[src/rtl/lc3b_mem_sequencer_pkg.sv]
// lc3b_types: shared LC-3b memory operation and error encodings
package lc3b_types;
    typedef enum logic {mem_op_read, mem_op_write} lc3b_mem_op;
    typedef enum logic {mem_err_none, mem_err_timeout} lc3b_mem_err;
endpackage

[src/rtl/lc3b_mem_sequencer_lane_align.sv]
// lc3b_lane_align: byte-lane enables, store replication and load extraction
module lc3b_lane_align #(
    parameter int DATA_WIDTH = 16
) (
    input  logic [$clog2(DATA_WIDTH/8)-1:0] lane,
    input  logic                            byte_sel,
    input  logic [DATA_WIDTH-1:0]           wdata,
    input  logic [DATA_WIDTH-1:0]           rdata,
    output logic [DATA_WIDTH/8-1:0]         byte_enable,
    output logic [DATA_WIDTH-1:0]           wdata_out,
    output logic [DATA_WIDTH-1:0]           rdata_out
);
    localparam int LANES = DATA_WIDTH / 8;
    logic [DATA_WIDTH-1:0] shifted;
    always_comb begin
        shifted     = rdata >> {lane, 3'b000};
        byte_enable = byte_sel ? {{(LANES-1){1'b0}}, 1'b1} << lane : '1;
        wdata_out   = byte_sel ? {LANES{wdata[7:0]}} : wdata;
        rdata_out   = byte_sel ? {{(DATA_WIDTH-8){1'b0}}, shifted[7:0]} : rdata;
    end
endmodule

[src/rtl/lc3b_mem_sequencer.sv]
// lc3b_mem_sequencer: request/response memory engine with indirection and wait-state timeout
module lc3b_mem_sequencer
    import lc3b_types::*;
#(
    parameter int DATA_WIDTH = 16,
    parameter int ADDR_WIDTH = 16,
    parameter int TIMEOUT    = 255
) (
    input  logic                    clk,
    input  logic                    reset,
    input  logic                    req_valid,
    output logic                    req_ready,
    input  lc3b_mem_op              req_op,
    input  logic                    req_byte,
    input  logic                    req_indirect,
    input  logic [ADDR_WIDTH-1:0]   req_addr,
    input  logic [DATA_WIDTH-1:0]   req_wdata,
    output logic                    resp_valid,
    output logic [DATA_WIDTH-1:0]   resp_rdata,
    output logic                    resp_err,
    output logic [ADDR_WIDTH-1:0]   mem_address,
    output logic                    mem_read,
    output logic                    mem_write,
    output logic [DATA_WIDTH/8-1:0] mem_byte_enable,
    output logic [DATA_WIDTH-1:0]   mem_wdata,
    input  logic [DATA_WIDTH-1:0]   mem_rdata,
    input  logic                    mem_resp
);
    localparam int LW = $clog2(DATA_WIDTH / 8);
    localparam int CW = TIMEOUT > 0 ? $clog2(TIMEOUT + 1) : 1;

    typedef enum logic [2:0] {IDLE, PTR, GAP, ACCESS, RESP} state_t;

    state_t                  state;
    lc3b_mem_op              op_q;
    lc3b_mem_err             err_q;
    logic                    byte_q;
    logic [ADDR_WIDTH-1:0]   addr_q;
    logic [DATA_WIDTH-1:0]   wdata_q;
    logic [DATA_WIDTH-1:0]   rdata_q;
    logic [CW-1:0]           cnt_q;
    logic [DATA_WIDTH/8-1:0] lane_be;
    logic [DATA_WIDTH-1:0]   lane_wdata;
    logic [DATA_WIDTH-1:0]   lane_rdata;
    logic                    expired;

    lc3b_lane_align #(.DATA_WIDTH(DATA_WIDTH)) u_align (
        .lane        (addr_q[LW-1:0]),
        .byte_sel    (byte_q),
        .wdata       (wdata_q),
        .rdata       (mem_rdata),
        .byte_enable (lane_be),
        .wdata_out   (lane_wdata),
        .rdata_out   (lane_rdata)
    );

    // the limit is hit on the cycle whose increment would reach TIMEOUT
    assign expired = (TIMEOUT != 0) && (cnt_q == CW'(TIMEOUT - 1));

    always_comb begin
        req_ready       = (state == IDLE) && !reset;
        resp_valid      = state == RESP;
        resp_rdata      = rdata_q;
        resp_err        = err_q == mem_err_timeout;
        mem_address     = addr_q;
        mem_read        = (state == PTR) || (state == ACCESS && op_q == mem_op_read);
        mem_write       = state == ACCESS && op_q == mem_op_write;
        mem_byte_enable = state == PTR ? '1 : state == ACCESS ? lane_be : '0;
        mem_wdata       = lane_wdata;
    end

    always_ff @(posedge clk) begin
        if (reset) begin
            state   <= IDLE;
            op_q    <= mem_op_read;
            err_q   <= mem_err_none;
            byte_q  <= 1'b0;
            addr_q  <= '0;
            wdata_q <= '0;
            rdata_q <= '0;
            cnt_q   <= '0;
        end else begin
            case (state)
                IDLE: if (req_valid) begin
                    op_q    <= req_op;
                    byte_q  <= req_byte;
                    addr_q  <= req_addr;
                    wdata_q <= req_wdata;
                    rdata_q <= '0;
                    err_q   <= mem_err_none;
                    cnt_q   <= '0;
                    state   <= req_indirect ? PTR : ACCESS;
                end
                PTR: if (mem_resp) begin
                    addr_q <= mem_rdata[ADDR_WIDTH-1:0];
                    state  <= GAP;
                end else if (expired) begin
                    err_q <= mem_err_timeout;
                    state <= RESP;
                end else begin
                    cnt_q <= cnt_q + 1'b1;
                end
                GAP: begin
                    cnt_q <= '0;
                    state <= ACCESS;
                end
                ACCESS: if (mem_resp) begin
                    rdata_q <= op_q == mem_op_write ? '0 : lane_rdata;
                    state   <= RESP;
                end else if (expired) begin
                    rdata_q <= '0;
                    err_q   <= mem_err_timeout;
                    state   <= RESP;
                end else begin
                    cnt_q <= cnt_q + 1'b1;
                end
                default: state <= IDLE;
            endcase
        end
    end
endmodule

[config.mk]
export PLATFORM = asap7
export DESIGN_NAME = lc3b_mem_sequencer
export DESIGN_NICKNAME = d
export VERILOG_FILES = /design/src/rtl/lc3b_mem_sequencer_pkg.sv /design/src/rtl/lc3b_mem_sequencer_lane_align.sv /design/src/rtl/lc3b_mem_sequencer.sv
export SDC_FILE = /design/constraint.sdc
export NUM_CORES = 1
export LEC_CHECK = 0
export BUFFER_PORTS_ARGS = -buffer_cell BUFx2_ASAP7_75t_R
export CAP_MARGIN = 20
export CORE_UTILIZATION = 53
export CORNER = TC
export CTS_BUF_LIST = BUFx8_ASAP7_75t_R BUFx16f_ASAP7_75t_R
export DETAILED_ROUTE_END_ITERATION = 6
export PLACE_DENSITY = 0.82
export SLEW_MARGIN = 20
export SYNTH_ARGS = -nofsm -noshare
export SYNTH_HDL_FRONTEND = slang
export SYNTH_HIERARCHICAL = 1
export SYNTH_MINIMUM_KEEP_SIZE = 0
export SYNTH_SLANG_ARGS = --single-unit
export TNS_END_PERCENT = 10
[constraint.sdc]
# times in ps, capacitances in fF
create_clock -name clk -period 360 [get_ports clk]
set_clock_uncertainty 15 [all_clocks]
set_input_delay 18 -clock clk [delete_from_list [all_inputs] [get_ports clk]]
set_output_delay 18 -clock clk [all_outputs]
set_load 3 [all_outputs]
[asap7_excerpts/config.mk]
# Some lines of asap7/config.mk
# A value set with ?= is a default, which the design's own settings replace.
export DONT_USE_CELLS          = *x1p*_ASAP7* *xp*_ASAP7*
export DONT_USE_CELLS          += SDF* ICG*
export IO_PLACER_H             ?= M4
export IO_PLACER_V             ?= M5
export PLACE_DENSITY ?= 0.60
export MIN_ROUTING_LAYER       ?= M2
export MIN_CLK_ROUTING_LAYER   ?= M4
export MAX_ROUTING_LAYER       ?= M7
[asap7_excerpts/tech.lef]
# Some lines of asap7/lef/asap7_tech_1x_201209.lef
LAYER M1
  TYPE ROUTING ;
  DIRECTION VERTICAL ;
  PITCH 0.036 ;
  WIDTH 0.018 ;
END M1
LAYER M2
  TYPE ROUTING ;
  DIRECTION HORIZONTAL ;
  WIDTH 0.018 ;
  PITCH 0.045 0.036 ;
END M2
LAYER M3
  TYPE ROUTING ;
  DIRECTION VERTICAL ;
  PITCH 0.036 ;
  WIDTH 0.018 ;
END M3
LAYER M4
  TYPE ROUTING ;
  DIRECTION HORIZONTAL ;
  PITCH 0.048 ;
  WIDTH 0.024 ;
END M4
LAYER M5
  TYPE ROUTING ;
  DIRECTION VERTICAL ;
  PITCH 0.048 ;
  WIDTH 0.024 ;
END M5
LAYER M6
  TYPE ROUTING ;
  DIRECTION HORIZONTAL ;
  PITCH 0.064 ;
  WIDTH 0.032 ;
END M6
LAYER M7
  TYPE ROUTING ;
  DIRECTION VERTICAL ;
  PITCH 0.064 ;
  WIDTH 0.032 ;
  TYPE ROUTING ;
  DIRECTION VERTICAL ;
END M7
# Some lines of asap7/lef/asap7sc7p5t_28_R_1x_220121a.lef
SITE asap7sc7p5t
  CLASS CORE ;
  SIZE 0.054 BY 0.270 ;
END asap7sc7p5t
[asap7_excerpts/setRC.tcl]
# Some lines of asap7/setRC.tcl
# Resistance in kohm and capacitance in fF, per um of wire. Final timing uses extracted values instead.
set_layer_rc -layer M2 -resistance 4.62311E-02 -capacitance 1.84542E-01
set_layer_rc -layer M3 -resistance 3.63251E-02 -capacitance 1.53955E-01
set_layer_rc -layer M4 -resistance 2.03083E-02 -capacitance 1.89434E-01
set_layer_rc -layer M5 -resistance 1.93005E-02 -capacitance 1.71593E-01
set_layer_rc -layer M6 -resistance 1.18619E-02 -capacitance 1.76146E-01
set_layer_rc -layer M7 -resistance 1.25311E-02 -capacitance 1.47030E-01
set_wire_rc -signal -resistance 3.23151E-02 -capacitance 1.73323E-01
set_wire_rc -clock -resistance 5.13971E-02 -capacitance 1.44549E-01
[asap7_excerpts/cells.lib]
/* An excerpt, not the whole library; the values are those that the flow read. It holds, for a
   selection of cell families, the type with the most instances after synthesis of run 1. Some cells
   of the worst setup path after synthesis of run 1 are included. Delay tables are given for some
   arcs of that path, cut to the rows and columns near its slews and loads. Of an arc's conditions,
   only those that set its delay on the path are kept. All files have the units and conditions of
   the first. Other cells, attributes and tables are omitted. */
/* asap7/lib/NLDM/asap7sc7p5t_AO_RVT_TT_nldm_211120.lib.gz */
library (asap7sc7p5t_AO_RVT_TT_nldm_211120) {
  delay_model : table_lookup;
  capacitive_load_unit (1,ff);
  leakage_power_unit : "1pW";
  time_unit : "1ps";
  voltage_unit : "1V";
  nom_temperature : 25;
  nom_voltage : 0.7;
  operating_conditions (PVT_0P7V_25C) {
    process : 1;
    temperature : 25;
    voltage : 0.7;
  }
  cell (AO21x1_ASAP7_75t_R) {
    area : 0.08748;
    leakage_power () {
      value : 121.333;
    }
    pin (Y) {
      direction : output;
      function : "(A1 * A2) + (B)";
      max_capacitance : 46.08;
    }
    pin (A1) {
      direction : input;
      capacitance : 0.556025;
    }
    pin (A2) {
      direction : input;
      capacitance : 0.57002;
    }
    pin (B) {
      direction : input;
      capacitance : 0.570737;
    }
  }
}
/* asap7/lib/NLDM/asap7sc7p5t_INVBUF_RVT_TT_nldm_220122.lib.gz */
library (asap7sc7p5t_INVBUF_RVT_TT_nldm_211120) {
  lu_table_template (delay_template_7x7_x1) {
    variable_1 : input_net_transition;
    variable_2 : total_output_net_capacitance;
  }
  cell (BUFx2_ASAP7_75t_R) {
    area : 0.0729;
    pin (Y) {
      direction : output;
      function : "A";
      max_capacitance : 92.16;
      timing () {
        related_pin : "A";
        timing_sense : positive_unate;
        timing_type : combinational;
        cell_fall (delay_template_7x7_x1) {
          index_1 ("5, 10, 20");
          index_2 ("5.76, 11.52");
          values ( \
            "26.7805, 36.4587", \
            "28.4881, 38.1668", \
            "32.0155, 41.7962" \
          );
        }
      }
    }
    pin (A) {
      direction : input;
      capacitance : 0.534279;
    }
  }
  cell (INVx1_ASAP7_75t_R) {
    area : 0.04374;
    leakage_power () {
      value : 51.1588;
    }
    pin (Y) {
      direction : output;
      function : "!A";
      max_capacitance : 46.08;
      timing () {
        related_pin : "A";
        timing_sense : negative_unate;
        timing_type : combinational;
        cell_fall (delay_template_7x7_x1) {
          index_1 ("20, 40, 80");
          index_2 ("2.88, 5.76, 11.52");
          values ( \
            "18.4017, 27.697, 46.399", \
            "24.5832, 35.049, 53.655", \
            "33.1966, 47.1425, 68.0362" \
          );
        }
      }
    }
    pin (A) {
      direction : input;
      capacitance : 0.619928;
    }
  }
}
/* asap7/lib/NLDM/asap7sc7p5t_OA_RVT_TT_nldm_211120.lib.gz */
library (asap7sc7p5t_OA_RVT_TT_nldm_211120) {
  lu_table_template (delay_template_7x7_x1) {
    variable_1 : input_net_transition;
    variable_2 : total_output_net_capacitance;
  }
  cell (OA211x2_ASAP7_75t_R) {
    area : 0.11664;
    leakage_power () {
      value : 158.446;
    }
    pin (Y) {
      direction : output;
      function : "(A1 * B * C) + (A2 * B * C)";
      max_capacitance : 92.16;
      timing () {
        related_pin : "B";
        timing_sense : positive_unate;
        timing_type : combinational;
        when : "(A1 * !A2 * C)";
        cell_rise (delay_template_7x7_x1) {
          index_1 ("5, 10, 20");
          index_2 ("1.44, 2.88, 5.76");
          values ( \
            "26.8818, 31.0281, 37.9467", \
            "28.1596, 32.3016, 39.224", \
            "30.5514, 34.6914, 41.607" \
          );
        }
      }
    }
    pin (A1) {
      direction : input;
      capacitance : 0.488092;
    }
    pin (A2) {
      direction : input;
      capacitance : 0.516908;
    }
    pin (B) {
      direction : input;
      capacitance : 0.393812;
    }
    pin (C) {
      direction : input;
      capacitance : 0.404454;
    }
  }
  cell (OA21x2_ASAP7_75t_R) {
    area : 0.10206;
    pin (Y) {
      direction : output;
      function : "(A1 * B) + (A2 * B)";
      max_capacitance : 92.16;
      timing () {
        related_pin : "A2";
        timing_sense : positive_unate;
        timing_type : combinational;
        cell_fall (delay_template_7x7_x1) {
          index_1 ("20, 40");
          index_2 ("2.88, 5.76");
          values ( \
            "31.7266, 37.4671", \
            "37.7652, 43.53" \
          );
        }
      }
    }
    pin (A1) {
      direction : input;
      capacitance : 0.554684;
    }
    pin (A2) {
      direction : input;
      capacitance : 0.584891;
    }
    pin (B) {
      direction : input;
      capacitance : 0.572654;
    }
  }
}
/* asap7/lib/NLDM/asap7sc7p5t_SEQ_RVT_TT_nldm_220123.lib */
library (asap7sc7p5t_SEQ_RVT_TT_nldm_220123) {
  lu_table_template (delay_template_7x7) {
    variable_1 : input_net_transition;
    variable_2 : total_output_net_capacitance;
  }
  cell (DFFHQNx1_ASAP7_75t_R) {
    area : 0.2916;
    leakage_power () {
      value : 229.737;
    }
    pin (QN) {
      direction : output;
      function : "IQN";
      max_capacitance : 46.08;
      timing () {
        related_pin : "CLK";
        timing_sense : non_unate;
        timing_type : rising_edge;
        cell_rise (delay_template_7x7) {
          index_1 ("5, 10, 20");
          index_2 ("1.44, 2.88, 5.76");
          values ( \
            "51.7585, 59.6949, 73.0025", \
            "53.4897, 61.4278, 74.7336", \
            "56.7494, 64.6866, 77.9935" \
          );
        }
      }
    }
    pin (CLK) {
      direction : input;
      capacitance : 0.474736;
    }
    pin (D) {
      direction : input;
      capacitance : 0.558822;
    }
    ff (IQN,IQNN) {
      clocked_on : "CLK";
      next_state : "!D";
    }
  }
}
/* asap7/lib/NLDM/asap7sc7p5t_SIMPLE_RVT_TT_nldm_211120.lib.gz */
library (asap7sc7p5t_SIMPLE_RVT_TT_nldm_211120) {
  lu_table_template (delay_template_7x7_x1) {
    variable_1 : input_net_transition;
    variable_2 : total_output_net_capacitance;
  }
  cell (AND2x2_ASAP7_75t_R) {
    area : 0.08748;
    leakage_power () {
      value : 149.786;
    }
    pin (Y) {
      direction : output;
      function : "(A * B)";
      max_capacitance : 92.16;
    }
    pin (A) {
      direction : input;
      capacitance : 0.483326;
    }
    pin (B) {
      direction : input;
      capacitance : 0.526322;
    }
  }
  cell (NAND2x1_ASAP7_75t_R) {
    area : 0.08748;
    pin (Y) {
      direction : output;
      function : "(!A) + (!B)";
      max_capacitance : 46.08;
      timing () {
        related_pin : "B";
        timing_sense : negative_unate;
        timing_type : combinational;
        cell_rise (delay_template_7x7_x1) {
          index_1 ("20, 40");
          index_2 ("0.72, 1.44");
          values ( \
            "13.3084, 16.7799", \
            "17.7759, 22.5123" \
          );
        }
      }
    }
    pin (A) {
      direction : input;
      capacitance : 0.990183;
    }
    pin (B) {
      direction : input;
      capacitance : 0.990331;
    }
  }
  cell (OR3x1_ASAP7_75t_R) {
    area : 0.08748;
    pin (Y) {
      direction : output;
      function : "(A) + (B) + (C)";
      max_capacitance : 46.08;
      timing () {
        related_pin : "A";
        timing_sense : positive_unate;
        timing_type : combinational;
        cell_fall (delay_template_7x7_x1) {
          index_1 ("20, 40, 80");
          index_2 ("2.88, 5.76");
          values ( \
            "39.1567, 49.4658", \
            "44.7739, 55.0552", \
            "53.1983, 63.8639" \
          );
        }
      }
    }
    pin (A) {
      direction : input;
      capacitance : 0.591509;
    }
    pin (B) {
      direction : input;
      capacitance : 0.553062;
    }
    pin (C) {
      direction : input;
      capacitance : 0.553348;
    }
  }
}
---- The excerpt's cells in the synthesized netlist of run 1 ----
cells by type
  cell type                      number  area of all instances (sq um)
  DFFHQNx1                       62      18.079
  INVx1                          62      2.712
  AO21x1                         47      4.112
  AND2x2                         38      3.324
  OA211x2                        35      4.082
  BUFx2                          28      2.041
  NAND2x1                        19      1.662
  OA21x2                         7       0.714
  OR3x1                          7       0.612
  types not in the excerpt (17)  85      9.098
  all cells                      390     46.437

---- Slew, load and delay along the worst setup path after synthesis of run 1 ----
Ideal clock, no wire load.
launch
  path kind ............................... reg2reg
  clock arrival at the launching flip-flop .. 0.0 ps
arc by arc
  cell type  timing arc  transitions  input transition (ps)  fanout  output load (fF)  cell delay (ps)  arrival at the output (ps)
  DFFHQNx1   CLK->QN     rise->rise   0.0                    8       4.76              66.7             66.7
  INVx1      A->Y        rise->fall   52.6                   6       3.35              29.2             95.9
  OR3x1      A->Y        fall->fall   33.6                   8       4.54              48.9             144.8
  OA21x2     A2->Y       fall->fall   36.9                   5       3.68              38.4             183.2
  BUFx2      A->Y        fall->fall   19.2                   10      6.89              33.7             216.9
  NAND2x1    B->Y        fall->rise   27.4                   1       0.39              13.2             230.0
  OA211x2    B->Y        rise->rise   14.8                   1       0.56              26.8             256.8
end of the path
  arrival ................................. 256.8 ps
  required time ........................... 324.9 ps
  path slack .............................. 68.1 ps

==> results of run 1 <==
worst max-delay path: cells and delay by family, from the launching register on:
| family | cells | cell delay (ps) |
|---|---|---|
| buffers and inverters | 3 | 143 |
| flip-flops | 1 | 48 |
| AO/OA/AOI/OAI | 1 | 24 |
| AND/OR/NAND/NOR | 1 | 36 |
worst max path at each step:
stage	endpoint	slack [ps]	cells past startpoint
final	mem_byte_enable[1]	21	5
after global routing	mem_byte_enable[1]	9	5
after CTS	mem_byte_enable[1]	21	5
after detailed placement	mem_address[3]$_SDFFE_PP0P_	54	5
after global placement	resp_rdata[2]$_SDFFE_PP0P_	60	4
after floorplan	mem_address[5]$_SDFFE_PP0P_	68	6
stage by stage:
step           util (%)  std cells  setup WS, ps  hold WS, ps  area, um^2
6_report           70.7        606          20.6         2.22        60.2
5_1_grt            70.7        606          9.25        0.149        60.2
4_1_cts            69.9        597          21.2       0.0120        59.6
3_5_place_dp       63.1        538          53.9         36.0        53.8
3_3_place_gp       63.1        538          60.0         34.0        53.8
2_1_floorplan         -        390          68.1         22.4        46.4
repair_timing:
action | 4_1_cts | 5_1_grt
setup buffers | 0 | 0
hold endpoints to repair | 40 | 9
hold buffers | 44 | 9
cell families (layout without fill, tap and decap cells):
| logic type | count (synthesis) | after routing | synth area share [%] |
|---|---|---|---|
| AOI/OAI and AO/OA | 128 | 128 | 28.7 |
| buffers and inverters | 97 | 245 | 12.5 |
| DFF | 62 | 62 | 38.9 |
| and+or+nand+nor | 103 | 103 | 19.8 |
sequential cells by signal, summed over array words and instances (netlist names):
signal,count
byte_q,1
cnt_q,8
mem_address,16
op_q,1
resp_err,1
resp_rdata,16
state,3
wdata_q,16
cell usage after synthesis:
master    number  share of area, %
DFFHQNx1      62                39
INVx1         62               5.8
AO21x1        47               8.9
AND2x2        38               7.2
OA211x2       35               8.8
BUFx2         28               4.4
AO32x1        19               4.8
NAND2x1       19               3.6
AND3x1        17               3.2
NOR2x1        11               2.1
AO21x2        10               2.2
OA21x2         7               1.5
OR3x1          7               1.3
OAI21x1        5               1.3
AOI21x1        4               1.0
OR2x2          4              0.75
AND4x1         2              0.44
BUFx12f        2               1.1
BUFx3          2              0.38
BUFx6f         2              0.63
OR5x1          2              0.50
AND5x1         1              0.25
AO221x1        1              0.31
INVx3          1              0.16
NAND2x2        1              0.31
OR4x1          1              0.22
power groups by stage:
stage / clock network [mW] / logic, mW / registers, mW
finish: 0.210 / 0.177 / 0.243
floorplan: 0 / 0.138 / 0.246
global placement: 0 / 0.164 / 0.249
CTS: 0.210 / 0.175 / 0.243
global route: 0.216 / 0.185 / 0.243
detailed placement: 0 / 0.166 / 0.249
per-layer routing:
metal  vias up  GRT usage [%]
M7           -              0
M2        2092           23.0
M6           0              0
M3         331           20.5
M5           0           5.00
M1        1605              -
M4          86           3.67
area by class of cell:
type	count	area, um^2
timing repair buffer	167	12.3
clock buffer	13	2.42
tap	68	1.98
inverter	63	2.78
multi-input combinational	231	22.5
clock inverter	2	0.131
fill	445	25.0
sequential	62	18.1
==> run_results.csv, run 1 <==
group,metric,value,unit
run_status,outcome,"complete, no violations",
die,fp.dieArea,129,um^2
synth,syn_area_per_cell,0.119,um^2
routing,vias_per_cell,6.79,
die,core,85.3,um^2
clock_network,tritoncts,"done",
routing,vias,4114,
global_route,grt_max_degree,39,
synth,ys_seq_area_share,38.9,%
die,row_count,34,
routing,dr_wl_m3,534,um
die,initial_utilization,54.5,%
sta,hold_viol,0,
power,irDropWorstVdd,3.80,mV
power,p_int,451,uW
clock_network,cts_resized,0,
routing,routed_wl,1.13,mm
clock_network,clockBufferDepth,2,
synth,yosysWarnings,33,
critical_path,startpoint,"byte_q$_SDFFE_PP0P_",
finish,layout.cells.most_common,"BUFx2",
die,die_w,11.4,um
hold_path,worstHoldStart,"req_addr[9]",
critical_path,critPathLaunchType,"flop",
critical_path,path_max_fanout,19,
synth,ys_ff_latch,62,
critical_path,timing.rr.start,"state[2]$_SDFFE_PP0P_",
routing,drtPass1Iterations,3,
placement,hpwl,777,um
job,maxCapViolCount,0,
sta,slew_violations,0,
sta,finalSetupTns,0,ps
sta,worstMarginPinSlew,150,ps
finish,final_cell_mix,"162 x BUFx2, 62 x INVx1, 62 x DFFHQNx1, 47 x AO21x1, 38 x AND2x2",
critical_path,r2r_cells,5,
synth,synthesis.nets,445,
power,power_density,10500,nW/um^2
sta,relSlewSlack,53.1,%
hold_path,hold_depth,3,
critical_path,crit_type,"flop to primary output",
critical_path,cp-end-kind,"primary output",
critical_path,worst_path_max_delay_cell,"INVx1",
hold_path,hold_class,"input pin to flop",
routing,drc,0,
power,leakage,54.7,nW
global_route,grt_use_total,10.6,%
routing,wl_per_cell,1.87,um
finish,area_growth,29.7,%
routing,drt_iter0_drc,158,
power,clkPwrFrac,33.3,%
clock_network,htreeDepth,3,
routing,top_layer_used,"M5",
finish,antenna_cells,0,
synth,netlist_area,46.4,um^2
routing,ant_nets,0,
sta,fin_crit,339,ps
synth,syn_inst,390,
synth,yosysUniqueCellTypes,26,
sta,setup-violations-final,0,
critical_path,arrival,306,ps
critical_path,r2r_slack,49,ps
power,power.total,630,uW
critical_path,max_stage_delay,70,ps
power,p_sw_share,28.3,%
sta,fmax,2950,MHz
global_route,grt_pass1_vias,3870,
routing,dr_wl_m4,121,um
power,power.net_switching,178,uW
critical_path,worstPathCellList,"INVx1, INVx3, OR2x2, OA21x2, BUFx2",
power,seqPwrFrac,38.6,%
critical_path,required,327,ps
global_route,grt_pass1_wl,1.75,mm
routing,wl_m2,393,um
critical_path,worst_r2r_endpoint,"mem_address[3]$_SDFFE_PP0P_",
sta,min_period_over_period,94.3,%
clock_network,numCtsBuffers,9,
placement,place.gp.congestion,0.570,
hold_path,worstHoldEndpoint,"mem_address[9]$_SDFFE_PP0P_",
finish,nets,589,
finish,drive_gt1_share,51.7,%
clock_network,cts-root-buf,"BUFx8",
sta,rsz0062_at_grt,"false",
placement,portBuffers,109,
clock_network,clock_latency,53,ps
global_route,gr-total-overflow,0,
clock_network,cts.sinks,62,
power,p_comb_share,28.1,%
die,ios,110,
clock_network,clk_transition_reported_paths,14,ps
die,die_height,11.4,um
Note: power is estimated with default switching activity, not from simulation.
==> inputs of run 2 (changes only) <==
--- a/config.mk
+++ b/config.mk
@@ -7,11 +7,12 @@
 export LEC_CHECK = 0
 export BUFFER_PORTS_ARGS = -buffer_cell BUFx2_ASAP7_75t_R
 export CAP_MARGIN = 20
-export CORE_UTILIZATION = 53
+export CORE_UTILIZATION = 54
 export CORNER = TC
-export CTS_BUF_LIST = BUFx8_ASAP7_75t_R BUFx16f_ASAP7_75t_R
+export CTS_BUF_LIST = BUFx4_ASAP7_75t_R
 export DETAILED_ROUTE_END_ITERATION = 6
-export PLACE_DENSITY = 0.82
+export PLACE_DENSITY = 0.83
+export SETUP_SLACK_MARGIN = 30.0
 export SLEW_MARGIN = 20
 export SYNTH_ARGS = -nofsm -noshare
 export SYNTH_HDL_FRONTEND = slang
==> run_results.csv, run 2 (same netlist as run 1, synthesis figures left out) <==
group,metric,value,unit
placement,place_ws,52.4,ps
power,p_sw_share,32.2,%
finish,area_growth,32.9,%
critical_path,cp-end-kind,"primary output",
global_route,grt_use_total,11.4,%
global_route,gr-total-overflow,0,
routing,wl_per_cell,1.81,um
die,row_count,34,
finish,antenna_cells,0,
routing,drc,0,
clock_network,numCtsBuffers,9,
sta,worstMarginPinSlew,135,ps
sta,relSlewSlack,57.9,%
routing,drtPass1Iterations,4,
clock_network,cts.sinks,62,
routing,routed_wl,1.16,mm
clock_network,clock_latency,61,ps
global_route,grt_pass1_vias,4117,
clock_network,clk_transition_reported_paths,21,ps
sta,slew_violations,0,
sta,rsz0062_at_grt,"false",
finish,fin_cells,643,
placement,portBuffers,109,
critical_path,max_stage_delay,50,ps
sta,fmax,3130,MHz
global_route,grt_max_degree,33,
placement,place.gp.congestion,0.549,
sta,hold_viol,0,
die,die_height,11.3,um
sta,finalSetupTns,0,ps
die,initial_utilization,54.8,%
power,seqPwrFrac,43.9,%
finish,drive_gt1_share,55.1,%
clock_network,clockBufferDepth,2,
finish,nets,626,
critical_path,arrival,286,ps
critical_path,critPathBufInv,3,
die,die_w,11.3,um
sta,fin_crit,319,ps
placement,hpwl,765,um
power,power_density,8900,nW/um^2
die,ios,110,
hold_path,hold_class,"input pin to flop",
die,fp.dieArea,127,um^2
sta,setup-violations-final,0,
job,maxCapViolCount,0,
critical_path,crit_type,"flop to primary output",
critical_path,critPathLaunchType,"flop",
global_route,grt_pass1_wl,1.83,mm
critical_path,worst_path_max_delay_cell,"DFFHQNx1",
critical_path,required,327,ps
finish,layout.cells.most_common,"BUFx2",
routing,vias,4238,
clock_network,cts-root-buf,"BUFx4",
run_status,outcome,"complete, no violations",
critical_path,path_max_fanout,17,
clock_network,tritoncts,"done",
power,leakage,55.2,nW
power,power.net_switching,177,uW
power,irDropWorstVdd,2.99,mV
power,p_int,372,uW
routing,vias_per_cell,6.59,
placement,dp_cells,540,
sta,min_period_over_period,88.7,%
routing,drt_iter0_drc,116,
critical_path,cp_top_family,"buffers and inverters",
sta,worst_slack,40.7,ps
finish,final_cell_mix,"197 x BUFx2, 62 x DFFHQNx1, 61 x INVx1, 47 x AO21x1, 38 x AND2x2",
sta,hold_slack,0.736,ps
power,clkPwrFrac,22.5,%
power,power.total,549,uW
die,core,84.8,um^2
routing,ant_nets,0,
critical_path,worstPathCellList,"INVx1, INVx3, OR2x2, OA21x2, BUFx2",
power,p_comb_share,33.6,%
clock_network,htreeDepth,3,
run 2: cell count changes in the layout (fill, tap and decap cells not counted), moves of 3 or more:
cell	delta
BUFx2	+35
BUFx3	+3
BUFx4	+9
BUFx8	-12
INVx2	+4
run 2: area by class of cell:
class | count | area (um^2)
clock buffers | 9 | 0.919
multi-input cells | 231 | 22.6
clock inverters | 6 | 0.394
repair buffers | 204 | 15.0
flip-flops and latches | 62 | 18.1
well taps | 68 | 1.98
fillers | 418 | 23.1
inverters | 63 | 2.80
run 2: final timing paths:
kind / from / end / slack (ps) / cells after the start
min reg2reg: resp_rdata[10]$_SDFFE_PP0P_ / resp_rdata[10]$_SDFFE_PP0P_ / 52 / 2
max: byte_q$_SDFFE_PP0P_ / mem_byte_enable[1] / 41 / 5
max reg2reg: state[0]$_SDFFE_PP0P_ / mem_address[7]$_SDFFE_PP0P_ / 44 / 5
min: mem_rdata[15] / resp_rdata[15]$_SDFFE_PP0P_ / 0.7 / 4
run 2: worst min-delay path: cells and delay by family:
family	cells	cell delay [ps]
buf+inv	2	35
compound gates	1	19
simple gates	1	19
run 2: layer usage:
| layer | track usage, % | vias to the layer above | routed length [um] |
|---|---|---|---|
| M1 | - | 1679 | - |
| M6 | 0 | 0 | 0 |
| M7 | 0 | - | 0 |
| M3 | 22.1 | 338 | 548 |
| M4 | 4.10 | 97 | 134 |
| M5 | 5.06 | 0 | 89 |
| M2 | 24.6 | 2124 | 390 |
run 2: stage by stage:
step           cell area [um^2]  utilization [%]
2_1_floorplan              46.4                -
3_3_place_gp               53.9             63.6
3_5_place_dp               53.9             63.6
4_1_cts                    61.6             72.7
5_1_grt                    61.7             72.8
6_report                   61.7             72.8
run 2: power by group through the flow:
stage	combinational (mW)	sequential, mW	clock [mW]
floorplan	0.138	0.246	0
global placement	0.164	0.249	0
detailed placement	0.166	0.249	0
CTS	0.182	0.241	0.124
global route	0.192	0.242	0.131
finish	0.185	0.241	0.124
run 2: repair_timing:
action / CTS / global route
gates cloned: 0 / 0
pin swaps: 0 / 0
setup endpoints to repair: 1 / 1
gates resized for setup: 1 / 1
hold buffers: 87 / 1
setup buffers: 0 / 0
hold endpoints to repair: 58 / 1
